The PDK used here is ASAP7 with modified .lib files: the timing, capacitance and power values were changed, while the .lef, .gds and wire RC files are unchanged. All results below are for the modified .lib, and differ from what the original PDK gives.

==> config.mk <==
export PLATFORM = asap7
export DESIGN_NAME = regfile_wb_arbiter
export DESIGN_NICKNAME = d
export VERILOG_FILES = /design/src/rtl/wb_pkg.sv /design/src/rtl/rr_arbiter2.sv /design/src/rtl/regfile_wb_arbiter.sv
export SDC_FILE = /design/constraint.sdc
export NUM_CORES = 1
export LEC_CHECK = 0
export ABC_AREA = 1
export BUFFER_PORTS_ARGS = -buffer_cell BUFx2_ASAP7_75t_R
export CAP_MARGIN = 5
export CORE_AREA = 2 2 18.6 18.8
export CORNER = TC
export DETAILED_ROUTE_END_ITERATION = 8
export DIE_AREA = 0 0 20.6 20.8
export HOLD_SLACK_MARGIN = 3.0
export MAX_ROUTING_LAYER = M5
export PLACE_DENSITY_LB_ADDON = 0.08
export SKIP_CTS_REPAIR_TIMING = 1
export SLEW_MARGIN = 10
export SYNTH_ARGS = -nofsm -noshare
export SYNTH_HDL_FRONTEND = slang
export SYNTH_SLANG_ARGS = --single-unit
export TC_NLDM_LIB_FILES = /design/modified/asap7sc7p5t_AO_RVT_TT_nldm_211120.lib /design/modified/asap7sc7p5t_INVBUF_RVT_TT_nldm_220122.lib /design/modified/asap7sc7p5t_OA_RVT_TT_nldm_211120.lib /design/modified/asap7sc7p5t_SIMPLE_RVT_TT_nldm_211120.lib /design/modified/asap7sc7p5t_SEQ_RVT_TT_nldm_220123.lib
==> constraint.sdc <==
# times in ps, capacitances in fF
create_clock -name clock -period 290 [get_ports clock]
set_clock_uncertainty 5 [all_clocks]
set_input_delay 43.5 -clock clock [delete_from_list [all_inputs] [get_ports clock]]
set_output_delay 43.5 -clock clock [all_outputs]
set_load 1 [all_outputs]
==> src/rtl/wb_pkg.sv <==
// Shared widths, constants and requester indices for the register-file
// write-back arbiter.
package wb_pkg;

  localparam int ADDR_W = 5;
  localparam int DATA_W = 64;
  localparam int CNT_W  = 16;

  localparam logic [ADDR_W-1:0] REG_ZR = 5'd31;

  typedef enum logic {
    REQ_ALU = 1'b0,
    REQ_MEM = 1'b1
  } req_idx_e;

  // Writes to the zero register are accepted but never reach the file.
  function automatic logic is_zr(input logic [ADDR_W-1:0] addr);
    return addr == REG_ZR;
  endfunction

endpackage

==> src/rtl/rr_arbiter2.sv <==
// Two-way round-robin arbiter: combinational one-hot grant, registered
// priority bit that points at the requester not granted last.
module rr_arbiter2
  import wb_pkg::*;
(
  input  logic       clock,
  input  logic       reset,
  input  logic [1:0] req,
  input  logic       hold,
  output logic [1:0] gnt
);

  req_idx_e pri;

  always_comb begin
    gnt = 2'b00;
    // Reset gates grants so no transfer can be seen while reset is high.
    if (!hold && !reset) begin
      if (req[REQ_ALU] && req[REQ_MEM]) begin
        if (pri == REQ_ALU) gnt[REQ_ALU] = 1'b1;
        else                gnt[REQ_MEM] = 1'b1;
      end else begin
        gnt = req;
      end
    end
  end

  always_ff @(posedge clock or posedge reset) begin
    if (reset) begin
      pri <= REQ_ALU;
    end else if (gnt[REQ_ALU]) begin
      pri <= REQ_MEM;
    end else if (gnt[REQ_MEM]) begin
      pri <= REQ_ALU;
    end
  end

endmodule

==> src/rtl/regfile_wb_arbiter.sv <==
// Register-file write-back arbiter: merges ALU and load write-back requests
// onto one registered write port. Optional read bypass: REGFILE_WB_BYPASS_EN.
module regfile_wb_arbiter
  import wb_pkg::*;
(
  input  logic              clock,
  input  logic              reset,
  input  logic              alu_valid,
  input  logic [ADDR_W-1:0] alu_addr,
  input  logic [DATA_W-1:0] alu_data,
  output logic              alu_ready,
  input  logic              mem_valid,
  input  logic [ADDR_W-1:0] mem_addr,
  input  logic [DATA_W-1:0] mem_data,
  output logic              mem_ready,
  input  logic              wb_hold,
  output logic              W,
  output logic [ADDR_W-1:0] DA,
  output logic [DATA_W-1:0] D,
  output logic [CNT_W-1:0]  conflict_cnt,
  input  logic [ADDR_W-1:0] SA,
  input  logic [ADDR_W-1:0] SB,
  input  logic [DATA_W-1:0] A_rf,
  input  logic [DATA_W-1:0] B_rf,
  output logic [DATA_W-1:0] A,
  output logic [DATA_W-1:0] B
);

  logic [1:0]        gnt;
  logic              fire;
  logic              wr;
  logic              contend;
  logic [ADDR_W-1:0] sel_addr;
  logic [DATA_W-1:0] sel_data;

  rr_arbiter2 u_arb (
    .clock (clock),
    .reset (reset),
    .req   ({mem_valid, alu_valid}),
    .hold  (wb_hold),
    .gnt   (gnt)
  );

  assign alu_ready = gnt[REQ_ALU];
  assign mem_ready = gnt[REQ_MEM];

  always_comb begin
    sel_addr = alu_addr;
    sel_data = alu_data;
    if (gnt[REQ_MEM]) begin
      sel_addr = mem_addr;
      sel_data = mem_data;
    end
  end

  assign fire    = |gnt;
  assign wr      = fire && !is_zr(sel_addr);
  assign contend = alu_valid && mem_valid && !wb_hold;

  // DA/D keep their last value on idle cycles and zero-register transfers.
  always_ff @(posedge clock or posedge reset) begin
    if (reset) begin
      W  <= 1'b0;
      DA <= '0;
      D  <= '0;
    end else begin
      W <= wr;
      if (wr) begin
        DA <= sel_addr;
        D  <= sel_data;
      end
    end
  end

  always_ff @(posedge clock or posedge reset) begin
    if (reset) begin
      conflict_cnt <= '0;
    end else if (contend && (conflict_cnt != {CNT_W{1'b1}})) begin
      conflict_cnt <= conflict_cnt + 1'b1;
    end
  end

`ifdef REGFILE_WB_BYPASS_EN
  always_comb begin
    A = A_rf;
    B = B_rf;
    if (W && (DA == SA) && !is_zr(SA)) A = D;
    if (W && (DA == SB) && !is_zr(SB)) B = D;
  end
`else
  logic unused_sel;

  assign unused_sel = ^{SA, SB};
  assign A = A_rf;
  assign B = B_rf;
`endif

endmodule

==> asap7_excerpts/config.mk <==
# Excerpt of asap7/config.mk
# The design's config.mk overrides what is set with ?=.
export DONT_USE_CELLS          = *x1p*_ASAP7* *xp*_ASAP7*
export DONT_USE_CELLS          += SDF* ICG*
export IO_PLACER_H             ?= M4
export IO_PLACER_V             ?= M5
export PLACE_DENSITY ?= 0.60
export MIN_ROUTING_LAYER       ?= M2
export MIN_CLK_ROUTING_LAYER   ?= M4
export MAX_ROUTING_LAYER       ?= M7
==> asap7_excerpts/tech.lef <==
# Excerpt of asap7/lef/asap7_tech_1x_201209.lef
LAYER M1
  TYPE ROUTING ;
  DIRECTION VERTICAL ;
  PITCH 0.036 ;
  WIDTH 0.018 ;
END M1
LAYER M2
  TYPE ROUTING ;
  DIRECTION HORIZONTAL ;
  WIDTH 0.018 ;
  PITCH 0.045 0.036 ;
END M2
LAYER M3
  TYPE ROUTING ;
  DIRECTION VERTICAL ;
  PITCH 0.036 ;
  WIDTH 0.018 ;
END M3
LAYER M4
  TYPE ROUTING ;
  DIRECTION HORIZONTAL ;
  PITCH 0.048 ;
  WIDTH 0.024 ;
END M4
LAYER M5
  TYPE ROUTING ;
  DIRECTION VERTICAL ;
  PITCH 0.048 ;
  WIDTH 0.024 ;
END M5
LAYER M6
  TYPE ROUTING ;
  DIRECTION HORIZONTAL ;
  PITCH 0.064 ;
  WIDTH 0.032 ;
END M6
LAYER M7
  TYPE ROUTING ;
  DIRECTION VERTICAL ;
  PITCH 0.064 ;
  WIDTH 0.032 ;
  TYPE ROUTING ;
  DIRECTION VERTICAL ;
END M7
# Excerpt of asap7/lef/asap7sc7p5t_28_R_1x_220121a.lef
SITE asap7sc7p5t
  CLASS CORE ;
  SIZE 0.054 BY 0.270 ;
END asap7sc7p5t
==> asap7_excerpts/setRC.tcl <==
# Excerpt of asap7/setRC.tcl
# kohm/um and fF/um, for estimates until the routed wires are extracted.
set_layer_rc -layer M2 -resistance 4.62311E-02 -capacitance 1.84542E-01
set_layer_rc -layer M3 -resistance 3.63251E-02 -capacitance 1.53955E-01
set_layer_rc -layer M4 -resistance 2.03083E-02 -capacitance 1.89434E-01
set_layer_rc -layer M5 -resistance 1.93005E-02 -capacitance 1.71593E-01
set_layer_rc -layer M6 -resistance 1.18619E-02 -capacitance 1.76146E-01
set_layer_rc -layer M7 -resistance 1.25311E-02 -capacitance 1.47030E-01
set_wire_rc -signal -resistance 3.23151E-02 -capacitance 1.73323E-01
set_wire_rc -clock -resistance 5.13971E-02 -capacitance 1.44549E-01
==> asap7_excerpts/modified/cells.lib <==
/* Modified .lib (not the original ASAP7 values) */
/* Excerpt of the modified library that the flow read. Cells: for some kinds of gate, the type with
   the most instances after synthesis of the first run. It also covers part of the worst setup path
   after synthesis of the first run. Delay tables are given for some arcs of that path, cut to the
   rows and columns near its slews and loads. The other tables are samples, cut to their first index
   points. Units and nominal conditions, the same in each file, are given once. Everything else is
   left out. */
/* /design/modified/asap7sc7p5t_AO_RVT_TT_nldm_211120.lib (modified) */
library (asap7sc7p5t_AO_RVT_TT_nldm_211120) {
  delay_model : table_lookup;
  capacitive_load_unit (1,ff);
  leakage_power_unit : "1pW";
  time_unit : "1ps";
  voltage_unit : "1V";
  nom_voltage : 0.7;
  lu_table_template (delay_template_7x7_x1) {
    variable_1 : input_net_transition;
    variable_2 : total_output_net_capacitance;
  }
  cell (AO21x1_ASAP7_75t_R) {
    area : 0.08748;
    leakage_power () {
      value : 200.199;
    }
    pin (Y) {
      direction : output;
      function : "(A1 * A2) + (B)";
    }
    pin (A1) {
      direction : input;
      capacitance : 0.611627;
    }
    pin (A2) {
      direction : input;
      capacitance : 0.627022;
    }
    pin (B) {
      direction : input;
      capacitance : 0.627811;
    }
  }
  cell (AOI21x1_ASAP7_75t_R) {
    area : 0.11664;
    pin (Y) {
      direction : output;
      function : "(!A1 * !B) + (!A2 * !B)";
      timing () {
        related_pin : "A1";
        timing_sense : negative_unate;
        timing_type : combinational;
        cell_rise (delay_template_7x7_x1) {
          index_1 ("10, 20, 40");
          index_2 ("5.76, 11.52");
          values ( \
            "25.1117, 43.2052", \
            "27.2444, 45.4001", \
            "31.3936, 49.609" \
          );
        }
      }
    }
    pin (A1) {
      direction : input;
      capacitance : 1.22377;
    }
    pin (A2) {
      direction : input;
      capacitance : 1.05962;
    }
    pin (B) {
      direction : input;
      capacitance : 1.24781;
    }
  }
}
/* /design/modified/asap7sc7p5t_INVBUF_RVT_TT_nldm_220122.lib (modified) */
library (asap7sc7p5t_INVBUF_RVT_TT_nldm_211120) {
  lu_table_template (delay_template_7x7_x1) {
    variable_1 : input_net_transition;
    variable_2 : total_output_net_capacitance;
  }
  power_lut_template (power_template_7x7_x1) {
    variable_1 : input_transition_time;
    variable_2 : total_output_net_capacitance;
  }
  cell (BUFx2_ASAP7_75t_R) {
    area : 0.0729;
    leakage_power () {
      value : 316.508;
    }
    pin (Y) {
      direction : output;
      function : "A";
      internal_power () {
        related_pin : "A";
        rise_power (power_template_7x7_x1) {
          index_1 ("5, 10");
          index_2 ("1.44, 2.88, 5.76");
          values ( \
            "0.19291, 0.202135, 0.210466", \
            "0.188864, 0.197324, 0.206757" \
          );
        }
      }
    }
    pin (A) {
      direction : input;
      capacitance : 0.625106;
    }
  }
  cell (BUFx6f_ASAP7_75t_R) {
    area : 0.1458;
    pin (Y) {
      direction : output;
      function : "A";
      timing () {
        related_pin : "A";
        timing_sense : positive_unate;
        timing_type : combinational;
        cell_rise (delay_template_7x7_x1) {
          index_1 ("20, 40, 80");
          index_2 ("5.76, 11.52");
          values ( \
            "14.6073, 17.4062", \
            "17.9459, 20.7756", \
            "22.5087, 25.3877" \
          );
        }
      }
    }
    pin (A) {
      direction : input;
      capacitance : 1.40736;
    }
  }
  cell (INVx1_ASAP7_75t_R) {
    area : 0.04374;
    leakage_power () {
      value : 58.8326;
    }
    pin (Y) {
      direction : output;
      function : "!A";
      timing () {
        related_pin : "A";
        timing_sense : negative_unate;
        timing_type : combinational;
        cell_fall (delay_template_7x7_x1) {
          index_1 ("20, 40");
          index_2 ("1.44, 2.88");
          values ( \
            "9.89698, 13.6173", \
            "13.1887, 18.1916" \
          );
        }
      }
    }
    pin (A) {
      direction : input;
      capacitance : 0.77491;
    }
  }
}
/* /design/modified/asap7sc7p5t_OA_RVT_TT_nldm_211120.lib (modified) */
library (asap7sc7p5t_OA_RVT_TT_nldm_211120) {
  lu_table_template (delay_template_7x7_x1) {
    variable_1 : input_net_transition;
    variable_2 : total_output_net_capacitance;
  }
  cell (OAI21x1_ASAP7_75t_R) {
    area : 0.11664;
    leakage_power () {
      value : 170.904;
    }
    pin (Y) {
      direction : output;
      function : "(!A1 * !A2) + (!B)";
      timing () {
        related_pin : "A2";
        timing_sense : negative_unate;
        timing_type : combinational;
        cell_rise (delay_template_7x7_x1) {
          index_1 ("20, 40");
          index_2 ("1.44, 2.88");
          values ( \
            "12.7344, 16.9135", \
            "15.8448, 20.6521" \
          );
        }
      }
    }
    pin (A1) {
      direction : input;
      capacitance : 1.21252;
    }
    pin (A2) {
      direction : input;
      capacitance : 1.03822;
    }
    pin (B) {
      direction : input;
      capacitance : 1.36325;
    }
  }
}
/* /design/modified/asap7sc7p5t_SIMPLE_RVT_TT_nldm_211120.lib (modified) */
library (asap7sc7p5t_SIMPLE_RVT_TT_nldm_211120) {
  lu_table_template (delay_template_7x7_x1) {
    variable_1 : input_net_transition;
    variable_2 : total_output_net_capacitance;
  }
  power_lut_template (power_template_7x7_x1) {
    variable_1 : input_transition_time;
    variable_2 : total_output_net_capacitance;
  }
  cell (AND2x2_ASAP7_75t_R) {
    area : 0.08748;
    leakage_power () {
      value : 182.739;
    }
    pin (Y) {
      direction : output;
      function : "(A * B)";
      timing () {
        related_pin : "A";
        timing_sense : positive_unate;
        timing_type : combinational;
        cell_rise (delay_template_7x7_x1) {
          index_1 ("5, 10");
          index_2 ("1.44, 2.88");
          values ( \
            "17.0708, 20.2186", \
            "18.1349, 21.2732" \
          );
        }
      }
    }
    pin (A) {
      direction : input;
      capacitance : 0.676656;
    }
    pin (B) {
      direction : input;
      capacitance : 0.736851;
    }
  }
  cell (NAND2x1_ASAP7_75t_R) {
    area : 0.08748;
    leakage_power () {
      value : 143.24;
    }
    pin (Y) {
      direction : output;
      function : "(!A) + (!B)";
      timing () {
        related_pin : "A";
        timing_sense : negative_unate;
        timing_type : combinational;
        cell_rise (delay_template_7x7_x1) {
          index_1 ("5, 10");
          index_2 ("0.72, 1.44, 2.88");
          values ( \
            "11.5186, 14.8088, 21.2263", \
            "13.4227, 16.8209, 23.217" \
          );
        }
      }
    }
    pin (A) {
      direction : input;
      capacitance : 1.19812;
    }
    pin (B) {
      direction : input;
      capacitance : 1.1983;
    }
  }
  cell (NOR2x1_ASAP7_75t_R) {
    area : 0.08748;
    leakage_power () {
      value : 175.614;
    }
    pin (Y) {
      direction : output;
      function : "(!A * !B)";
      timing () {
        related_pin : "A";
        timing_sense : negative_unate;
        timing_type : combinational;
        cell_fall (delay_template_7x7_x1) {
          index_1 ("20, 40");
          index_2 ("0.72, 1.44");
          values ( \
            "9.42609, 11.3345", \
            "12.4953, 15.173" \
          );
        }
      }
      internal_power () {
        related_pin : "B";
        rise_power (power_template_7x7_x1) {
          index_1 ("5, 10, 20");
          index_2 ("0.72, 1.44, 2.88");
          values ( \
            "0.323875, 0.330222, 0.334783", \
            "0.313607, 0.323374, 0.326083", \
            "0.306557, 0.311761, 0.317543" \
          );
        }
      }
    }
    pin (A) {
      direction : input;
      capacitance : 1.1015;
    }
    pin (B) {
      direction : input;
      capacitance : 1.1189;
    }
  }
  cell (OR3x1_ASAP7_75t_R) {
    area : 0.08748;
    leakage_power () {
      value : 232.148;
    }
    pin (Y) {
      direction : output;
      function : "(A) + (B) + (C)";
      timing () {
        related_pin : "A";
        timing_sense : positive_unate;
        timing_type : combinational;
        cell_rise (delay_template_7x7_x1) {
          index_1 ("5, 10, 20");
          index_2 ("0.72, 1.44, 2.88");
          values ( \
            "8.91415, 10.9645, 14.8611", \
            "10.0369, 12.0834, 15.9861", \
            "11.9631, 14.0146, 17.9216" \
          );
        }
      }
    }
    pin (A) {
      direction : input;
      capacitance : 0.561934;
    }
    pin (B) {
      direction : input;
      capacitance : 0.525409;
    }
    pin (C) {
      direction : input;
      capacitance : 0.525681;
    }
  }
  cell (TIEHIx1_ASAP7_75t_R) {
    area : 0.04374;
    leakage_power () {
      value : 1.65721;
    }
    pin (H) {
      direction : output;
      function : "1";
    }
  }
  cell (XOR2x2_ASAP7_75t_R) {
    area : 0.16038;
    leakage_power () {
      value : 399.623;
    }
    pin (Y) {
      direction : output;
      function : "(A * !B) + (!A * B)";
      timing () {
        related_pin : "A";
        timing_sense : positive_unate;
        timing_type : combinational;
        when : "!B";
        cell_rise (delay_template_7x7_x1) {
          index_1 ("5, 10, 20");
          index_2 ("1.44, 2.88, 5.76");
          values ( \
            "22.6214, 26.4579, 33.033", \
            "23.806, 27.6399, 34.2149", \
            "26.0026, 29.8185, 36.3706" \
          );
        }
      }
    }
    pin (A) {
      direction : input;
      capacitance : 1.00371;
    }
    pin (B) {
      direction : input;
      capacitance : 1.05951;
    }
  }
}
/* /design/modified/asap7sc7p5t_SEQ_RVT_TT_nldm_220123.lib (modified) */
library (asap7sc7p5t_SEQ_RVT_TT_nldm_220123) {
  lu_table_template (delay_template_7x7) {
    variable_1 : input_net_transition;
    variable_2 : total_output_net_capacitance;
  }
  power_lut_template (passive_power_template_7x1) {
    variable_1 : input_transition_time;
  }
  cell (DFFASRHQNx1_ASAP7_75t_R) {
    area : 0.37908;
    leakage_power () {
      value : 421.29;
    }
    pin (QN) {
      direction : output;
      function : "IQN";
      timing () {
        related_pin : "CLK";
        timing_sense : non_unate;
        timing_type : rising_edge;
        cell_rise (delay_template_7x7) {
          index_1 ("5, 10");
          index_2 ("1.44, 2.88");
          values ( \
            "37.8366, 43.5511", \
            "38.9911, 44.7094" \
          );
        }
      }
    }
    pin (CLK) {
      direction : input;
      capacitance : 0.476786;
      internal_power () {
        when : "(!D * !RESETN * !SETN * !QN)";
        rise_power (passive_power_template_7x1) {
          index_1 ("5, 10");
          values ( \
            "0.429893, 0.425214" \
          );
        }
      }
    }
    pin (D) {
      direction : input;
      capacitance : 0.578529;
    }
    pin (RESETN) {
      direction : input;
      capacitance : 0.761984;
    }
    pin (SETN) {
      direction : input;
      capacitance : 1.11183;
    }
    ff (IQN,IQNN) {
      clear : "!SETN";
      clocked_on : "CLK";
      next_state : "!D";
      preset : "!RESETN";
    }
  }
}
(results with the modified .lib)
---- Cells and area after synthesis of the first run, for the excerpt's cell types ----
cells by type
  cell type         count  area of all instances (um^2)
  NOR2x1            171    14.959
  BUFx2             147    10.716
  INVx1             103    4.505
  DFFASRHQNx1       87     32.980
  AO21x1            66     5.774
  AND2x2            65     5.686
  BUFx6f            12     1.750
  OAI21x1           11     1.283
  OR3x1             11     0.962
  AOI21x1           9      1.050
  NAND2x1           8      0.700
  XOR2x2            2      0.321
  TIEHIx1           1      0.044
  other types (10)  99     13.909
  all cells         792    94.639

---- Worst setup path after synthesis of the first run, arc by arc ----
No wires, ideal clock.
launch
  path kind ............................... reg2reg
  launch clock arrival .................... 0.0 ps
arcs
  cell type    timing arc  transitions   slew at the input (ps)  fanout  load capacitance (fF)  cell delay (ps)  output arrival (ps)
  DFFASRHQNx1  CLK -> QN   rise -> rise  0.0                     2       1.97                   38.8             38.8
  INVx1        A -> Y      rise -> fall  20.9                    3       2.70                   13.3             52.1
  OAI21x1      A1 -> Y     fall -> rise  16.3                    6       7.72                   30.5             82.7
  NOR2x2       B -> Y      rise -> fall  54.0                    6       5.20                   19.3             102.0
  OAI21x1      A2 -> Y     fall -> rise  21.0                    3       2.73                   16.6             118.7
  NOR2x1       A -> Y      rise -> fall  23.7                    1       1.22                   11.4             130.1
  AOI21x1      A1 -> Y     fall -> rise  11.7                    7       9.84                   38.3             168.4
  BUFx6f       A -> Y      rise -> rise  73.0                    10      11.19                  24.4             192.8
  NOR2x1       B -> Y      rise -> fall  14.7                    1       2.12                   10.7             203.5
  NOR2x2       A -> Y      fall -> rise  14.4                    1       0.58                   7.0              210.5
end of the path
  arrival time ............................ 210.5 ps
  data required time ...................... 272.6 ps
  path slack .............................. 62.1 ps

(results with the modified .lib)
==> flow_summary.ini, run 1 <==
[placement]
detailedPlacementHpwl_microns = 1850
gpl.final_weighted_congestion = 0.564
io_buffers = 230
postPlaceCellArea_sq_um = 108
numPlacedInstances = 1081

[floorplan]
die-height_microns = 20.8
initial_core_util_pct = 34.8
fp.dieW_microns = 20.6
top_level_ports = 497
die_area_sq_um = 428
fp-row-count = 61
coreArea_sq_um = 272

[pwr]
irDropWorstVdd_uv = 5390
power.static_leakage_nw = 144
pwr_density_cell_nw_per_um2 = 15900

[sta]
worstMarginPinSlew_ps = 89.8
slew-limit-headroom_pct = 71.9
post-route-min-period_ps = 271
setup-violations-final = 0
setup_repair_after_global_routing_missed_its_margin = false
finalHoldViolCount = 0
achievable-frequency_mhz = 3680
maxSlewViolCount = 0
total_negative_slack_for_setup_checks_ps = 0
holdWs_ps = 12.6
final.period_utilization_pct = 93.6

[grt]
track_usage_pct = 8.46
globalRoute.totalOverflow = 0
grt_pass1_vias = 6138
grt_pass1_wl_microns = 3470
grt_max_degree = 71

[clock_network]
clock_path_buffers = 2
worstSkewPairLatency_ps = 45
clock_tree.root_cell = BUFx4
clkSinkCount = 87
tritoncts_clock_tree = built
cts-htree-levels = 3
path_clk_slew_ps = 19
cts_buffers = 9

[critical_path]
setup.reg_to_reg.worst_slack_ps = 29
timing.rr.end = D[33]
timing.rr.start = u_arb.pri
worst_setup_path_start_kind = flip-flop
critical_path_arrival_ps = 223
crit_path_end_kind = output port
timing.critical_path.from = u_arb.pri
critPathMaxFanout = 37
required_ps = 242
timing.reg2reg.worst_path_depth = 9
timing_worst_setup_path_type = reg -> out

[worst_hold_path]
hold_class = in -> async

[finish]
most-common-layout-cells = BUFx2 (232), NOR2x1 (171), INVx1 (101), DFFASRHQNx1 (87), TIEHIx1 (87)
mostFrequentLayoutCell = BUFx2
fillerInstances = 1532
finish.net_count = 1251
finish.cell_count_without_fillers = 1096
antenna_cells = 0
area.growth.synth_to_final_pct = 15.9
layout.cell_area.non_filler_sq_um = 110
fraction_of_layout_instances_using_a_drive_strength_above_1_pct = 41.4

[drt]
dr.first_iter.drc_count = 156
drt_first_pass_iters = 3
detail_route.wirelength_microns = 2340
avgViaCountPerCell = 5.96
postRouteAntennaNets = 0
dr_vias = 6529
routed_wire_length_per_instance_microns = 2.13
route.detailed.drc = 0

[yosys]
yosysSeqAreaShare_pct = 34.8
synthFlopType = DFFASRHQNx1
synth_cells = 792
synthArstFlopShare_pct = 100
yosys.cell_types.count = 23
synth.ff_latch_count = 87
synth_cell_area_sq_um = 94.6
ys.warnings.count = 1
post_synth.cell_area_avg_sq_um = 0.119

[flow_run]
drv_cap = 0

[status]
status = finished, final reports clean
[state kept, by name, summed over array words and instances, names as in the netlist]
name,count
D,64
conflict_cnt,16
W,1
DA,5
u_arb.pri,1
[layer usage]
layer / wire (microns) / global-route usage (%)
M2: 948 / 14.4
M4: 294 / 4.10
M3: 885 / 10.7
M5: 210 / 3.19
M6: 0 / -
M7: 0 / -
[where the power goes]
part	total [W]	internal [W]	leakage, nW	switching (W)
Combinational	0.000725	0.000373	117	0.000352
Clock	0.000230	0.000104	4.28	0.000126
Sequential	0.000793	0.000744	23.6	0.0000489
[layout make-up]
type / instances / area [sq um] / area share, %
flip-flops and latches: 87 / 33.0 / 30.1
well taps: 122 / 3.56 / 3.24
clock inverters: 2 / 0.160 / 0.146
repair buffers: 242 / 18.7 / 17.1
tie cells: 87 / 3.81 / 3.47
multi-input cells: 439 / 44.4 / 40.5
inverters: 104 / 4.59 / 4.19
clock buffers: 13 / 1.44 / 1.32
[stage by stage]
| stage | total power, W | util, % | setup slack (ps) |
|---|---|---|---|
| after floorplan | 0.00138 | - | 62.1 |
| after global placement | 0.00155 | 39.7 | 34.1 |
| after detailed placement | 0.00155 | 39.7 | 32.8 |
| after CTS | 0.00177 | 40.3 | 13.5 |
| after global routing | 0.00181 | 40.3 | 4.37 |
| final | 0.00175 | 40.3 | 18.6 |
[worst max-delay path, cell delays in order, from the launching register on]
cell	delay [ps]
DFFASRHQNx1	44
INVx1	15
OAI21x1	33
NOR2x2	22
BUFx3	32
BUFx2	24
[kinds of logic after synthesis]
family	share of synthesized area, %
other cells	0.0462
xor+xnor	0.339
flops	34.8
buf+inv	18.2
compound gates	9.43
simple gates	37.2
[synthesized netlist by cell type (4+ instances only)]
| master | count | share of area (%) |
|---|---|---|
| DFFASRHQNx1 | 87 | 35 |
| OAI21x1 | 11 | 1.4 |
| BUFx6f | 12 | 1.8 |
| AO21x1 | 66 | 6.1 |
| OR4x1 | 4 | 0.43 |
| OA21x2 | 4 | 0.43 |
| OR2x2 | 4 | 0.37 |
| OR3x1 | 11 | 1.0 |
| INVx1 | 103 | 4.8 |
| NOR2x2 | 67 | 10 |
| BUFx2 | 147 | 11 |
| AOI21x1 | 9 | 1.1 |
| AND2x2 | 65 | 6.0 |
| NOR2x1 | 171 | 16 |
| NOR3x1 | 14 | 2.4 |
| NAND2x1 | 8 | 0.74 |
[worst max path at each step]
stage | endpoint | slack [ps] | cells past startpoint
floorplan | D[32] | 62 | 9
global placement | D[24] | 34 | 10
detailed placement | D[53] | 33 | 10
CTS | mem_ready | 14 | 5
global route | mem_ready | 4 | 5
finish | mem_ready | 19 | 5
No activity file was read; power rests on OpenSTA's default activity.
==> run 2: changes to the inputs <==
--- a/config.mk
+++ b/config.mk
@@ -15,6 +15,7 @@
 export HOLD_SLACK_MARGIN = 3.0
 export MAX_ROUTING_LAYER = M5
 export PLACE_DENSITY_LB_ADDON = 0.08
+export RECOVER_POWER = 25
 export SKIP_CTS_REPAIR_TIMING = 1
 export SLEW_MARGIN = 10
 export SYNTH_ARGS = -nofsm -noshare
(results with the modified .lib)
==> run 2 against run 1 <==
  * Count of clock-buffer cells in the layout did not move
  * Sequential power barely moved
  * Clock power barely moved
  * Global-route usage did not move
  * Sequential share of layout area barely moved
  * Die area did not move
  * First-iteration DRC count rose by 5.8%
  * Maximum frequency barely moved
  * Sequential cell count did not move
  * Largest cell class unchanged
  * Largest power group unchanged
==> flow_summary.ini, run 2 (synthesis results as in run 1) <==
[finish]
fraction_of_layout_instances_using_a_drive_strength_above_1_pct = 41.3
finish.net_count = 1251
max_flop_register = D
reg.largest.list = D (64), conflict_cnt (16), DA (5)
flip_flop_count_of_the_largest_register_after_layout = 64
mostFrequentLayoutCell = BUFx2
most-common-layout-cells = BUFx2 (233), NOR2x1 (171), INVx1 (102), DFFASRHQNx1 (87), TIEHIx1 (87)
area.growth.synth_to_final_pct = 15.8
antenna_cells = 0
fillerInstances = 1532

[drt]
avgViaCountPerCell = 5.96
drt_first_pass_iters = 3
dr_vias = 6529
routed_length_on_m3_microns = 891
dr.first_iter.drc_count = 165
route.top_layer_used = M5
routed_wire_length_per_instance_microns = 2.14
detail_route.wirelength_microns = 2340
route.detailed.drc = 0
route.m4.wl_microns = 290
postRouteAntennaNets = 0
m2Wirelength_microns = 949

[critical_path]
timing_worst_setup_path_type = reg -> out
cp_slowest_cell = DFFASRHQNx1
timing.rr.end = D[37]
timing.reg2reg.worst_path_depth = 9
crit_path_max_incr_delay_ps = 44
crit_path_end_kind = output port
critical_path.cell_chain = INVx1 > OAI21x1 > NOR2x2 > BUFx3 > BUFx2
required_ps = 242
setup.reg_to_reg.worst_slack_ps = 31
critical-path-top-delay-family = buffers and inverters
critPathMaxFanout = 37
timing.rr.start = u_arb.pri
worst_setup_path_start_kind = flip-flop
critical_path_arrival_ps = 223
cp_num_buf_inv = 3

[clock_network]
clkSinkCount = 87
worstSkewPairLatency_ps = 45
clock_tree.root_cell = BUFx4
tritoncts_clock_tree = built
cts_buffers = 9
path_clk_slew_ps = 19
clock_path_buffers = 2
cts-htree-levels = 3

[floorplan]
die_area_sq_um = 428
die-height_microns = 20.8
initial_core_util_pct = 34.8
fp-row-count = 61
top_level_ports = 497
coreArea_sq_um = 272
fp.dieW_microns = 20.6

[sta]
achievable-frequency_mhz = 3680
final.period_utilization_pct = 93.6
post-route-min-period_ps = 271
setup_repair_after_global_routing_missed_its_margin = false
setup-violations-final = 0
slew-limit-headroom_pct = 52.6
worstMarginPinSlew_ps = 152
finalHoldViolCount = 0
maxSlewViolCount = 0
total_negative_slack_for_setup_checks_ps = 0

[grt]
globalRoute.totalOverflow = 0
grt_pass1_wl_microns = 3470
track_usage_pct = 8.46
grt_max_degree = 71
grt_pass1_vias = 6138

[pwr]
design_power_total_w = 0.00175
irDropWorstVdd_uv = 5390
power.static_leakage_nw = 144
pwr_density_cell_nw_per_um2 = 15900

[worst_hold_path]
timing.hold.worst_endpoint = D[13]
hold_wc_startpoint = alu_data[13]
hold_class = in -> reg
worst_hold_path.num_cells = 4

[placement]
detailedPlacementHpwl_microns = 1850
io_buffers = 230
gpl.final_weighted_congestion = 0.564

[status]
status = finished, final reports clean

[flow_run]
drv_cap = 0
## run 2: how the worst max path moves through the flow
stage                 to  slack (ps)  cells after the start  startpoint
5_1_grt        mem_ready           4                      5   u_arb.pri
3_5_place_dp       D[53]          33                     10   alu_valid
2_1_floorplan      D[32]          62                      9   u_arb.pri
3_3_place_gp       D[24]          34                     10   alu_valid
4_1_cts        mem_ready          14                      5   u_arb.pri
6_report       mem_ready          19                      5   u_arb.pri
## run 2: cell type report
class	count	area, sq um	area share (%)
Clock buffer	13	1.44	1.32
Multi-Input combinational cell	439	44.4	40.5
Sequential cell	87	33.0	30.1
Inverter	104	4.58	4.18
Tap cell	122	3.56	3.25
Clock inverter	2	0.160	0.146
Tie cell	87	3.81	3.47
Timing Repair Buffer	242	18.7	17.0
## run 2: stage by stage
| step | util [%] | setup WS, ps | instance area (sq um) | hold WS [ps] | instances |
|---|---|---|---|---|---|
| after floorplan | - | 62.1 | 98.4 | 32.4 | 878 |
| after global placement | 39.7 | 34.1 | 108 | 33.8 | 1081 |
| after detailed placement | 39.7 | 32.8 | 108 | 34.3 | 1081 |
| after CTS | 40.3 | 13.5 | 110 | 16.2 | 1096 |
| after global routing | 40.3 | 4.37 | 110 | 22.0 | 1096 |
| final | 40.3 | 18.5 | 110 | 24.4 | 1096 |
## run 2: power breakdown
group	switching, W	total (W)	internal (W)	leakage (nW)
combinational	0.000352	0.000725	0.000373	116
sequential	0.0000489	0.000793	0.000744	23.6
clock	0.000126	0.000230	0.000104	4.28
## run 2: worst min-delay path, stage by stage
cell    delay, ps
BUFx2          10
AO21x1         16
NOR2x1          9
NOR2x2          5
## run 2: per-layer routing
| layer | GRT usage [%] | up-vias |
|---|---|---|
| M6 | - | 0 |
| M5 | 3.19 | 0 |
| M3 | 10.7 | 339 |
| M1 | - | 2509 |
| M7 | - | - |
| M2 | 14.4 | 3281 |
| M4 | 4.10 | 400 |
==> run 3: changes to the inputs <==
==> constraint.sdc (replaced) <==
# times in ps, capacitances in fF
create_clock -name clock -period 230 [get_ports clock]
set_clock_uncertainty 5 [all_clocks]
set_input_delay 34.5 -clock clock [delete_from_list [all_inputs] [get_ports clock]]
set_output_delay 34.5 -clock clock [all_outputs]
set_load 1 [all_outputs]
(results with the modified .lib)
==> run 3 against run 2 <==
  * Count of clock-buffer cells in the layout stayed put
  * Utilization is 1.3 points higher
  * Sequential cell count stayed put
  * Highest routed layer unchanged
  * Hold slack worse by 21 ps
  * Power is 29% higher
==> flow_summary.ini, run 3 (synthesis results as in run 1) <==
[finish]
reg.largest.list = D (64), conflict_cnt (16), DA (5)
antenna_cells = 0
area.growth.synth_to_final_pct = 19.6
max_flop_register = D
multi_input_area_sq_um = 44.4
layout.cell_area.non_filler_sq_um = 113
flip_flop_count_of_the_largest_register_after_layout = 64
finish.cell_count_without_fillers = 1130
fillerInstances = 1534
fraction_of_layout_instances_using_a_drive_strength_above_1_pct = 43.4
mostFrequentLayoutCell = BUFx2
finish.net_count = 1285
most-common-layout-cells = BUFx2 (233), NOR2x1 (171), INVx1 (101), DFFASRHQNx1 (87), TIEHIx1 (87)
layout.core_utilization_pct = 41.6
layout.area.seq_sq_um = 33.0

[sta]
worstMarginPinSlew_ps = 119
finalHoldViolCount = 0
setup-violations-final = 0
achievable-frequency_mhz = 4390
maxSlewViolCount = 0
setup_repair_after_global_routing_missed_its_margin = true
total_negative_slack_for_setup_checks_ps = 0
holdWs_ps = 3.72
slew-limit-headroom_pct = 62.8
final.period_utilization_pct = 99.1
post-route-min-period_ps = 228

[clock_network]
clock_tree.root_cell = BUFx4
cts-htree-levels = 3
worstSkewPairLatency_ps = 44
tritoncts_clock_tree = built
clkSinkCount = 87
path_clk_slew_ps = 19
clock_path_buffers = 2
cts_buffers = 9

[pwr]
pwr_density_cell_nw_per_um2 = 19900
irDropWorstVdd_uv = 7760
power.static_leakage_nw = 158

[drt]
detail_route.wirelength_microns = 2360
dr_vias = 6631
routed_wire_length_per_instance_microns = 2.09
dr.first_iter.drc_count = 88
avgViaCountPerCell = 5.87
routed_length_on_m3_microns = 889
postRouteAntennaNets = 0
route.m4.wl_microns = 273
route.detailed.drc = 0
drt_first_pass_iters = 3
m2Wirelength_microns = 976

[placement]
postPlaceCellArea_sq_um = 110
gpl.final_weighted_congestion = 0.572
io_buffers = 230
detailedPlacementHpwl_microns = 1910
numPlacedInstances = 1102

[grt]
globalRoute.totalOverflow = 0
track_usage_pct = 8.40
grt_max_degree = 49
grt_pass1_wl_microns = 3450
grt_pass1_vias = 6124

[floorplan]
die-height_microns = 20.8
coreArea_sq_um = 272
initial_core_util_pct = 34.8
fp-row-count = 61
top_level_ports = 497
die_area_sq_um = 428
fp.dieW_microns = 20.6

[critical_path]
critical-path-top-cell-by-count = NOR2x2
timing_worst_setup_path_type = reg -> reg
timing.rr.start = u_arb.pri
critical_path.cell_chain = INVx1 > OAI21x1 > NOR2x2 > BUFx12f > AND2x2 > AO21x1 > NOR2x1 > NOR2x2
critical-path-top-delay-family = simple AND/OR/NAND/NOR gates
required_ps = 263
timing.critical_path.to = D[36]
critPathMaxFanout = 48
setup.reg_to_reg.worst_slack_ps = 2
critical_path_arrival_ps = 261
worstSetupPathDepth = 8
timing.rr.end = D[36]
crit_path_max_incr_delay_ps = 43
crit_path_end_kind = flip-flop
timing.critical_path.from = u_arb.pri
cp_num_buf_inv = 2
timing.reg2reg.worst_path_depth = 8
worst_setup_path_start_kind = flip-flop
cp_slowest_cell = DFFASRHQNx1

[status]
status = finished, final reports clean

[flow_run]
drv_cap = 0

[worst_hold_path]
hold_class = in -> async
## run 3: cell count changes in the layout (fill, tap and decap cells not counted), sizes merged
cell  before  now
BUF      255  289
## run 3: routing by layer
metal	vias to the layer above	GRT usage, %	part of all wire [%]
M5	0	3.52	9.3
M7	-	-	0
M2	3326	14.4	41
M3	322	10.6	38
M1	2577	-	-
M6	0	-	0
M4	406	3.68	12
## run 3: how the worst min path moves through the flow
stage / startpoint / to / slack [ps] / cells past startpoint
after CTS: reset / DA[0] / 5 / 2
after global routing: reset / DA[0] / 4 / 2
final: reset / DA[0] / 4 / 2
after floorplan: conflict_cnt[13] / conflict_cnt[13] / 32 / 1
after global placement: conflict_cnt[13] / conflict_cnt[13] / 34 / 1
after detailed placement: conflict_cnt[13] / conflict_cnt[13] / 34 / 1
## run 3: layout make-up
cell class,instances,share of cell area [%]
flip-flops and latches,87,29.1
clock buffers,13,1.30
inverters,104,4.06
well taps,122,3.14
tie cells,87,3.36
clock inverters,2,0.129
repair buffers,276,19.6
multi-input cells,439,39.3
## run 3: power breakdown
part           total [W]  switching [W]  internal [W]  leakage [nW]
Combinational   0.000958       0.000456      0.000502           130
Clock           0.000292       0.000158      0.000135          4.41
Sequential      0.000997      0.0000579      0.000939          23.6
Total            0.00225       0.000672       0.00158           158
## run 3: metrics by stage
step | total power [W] | setup WS, ps
2_1_floorplan | 0.00174 | 2.14
4_1_cts | 0.00226 | -6.57
5_1_grt | 0.00233 | -6.15
3_3_place_gp | 0.00198 | 7.15
3_5_place_dp | 0.00198 | 7.49
6_report | 0.00225 | 2.17
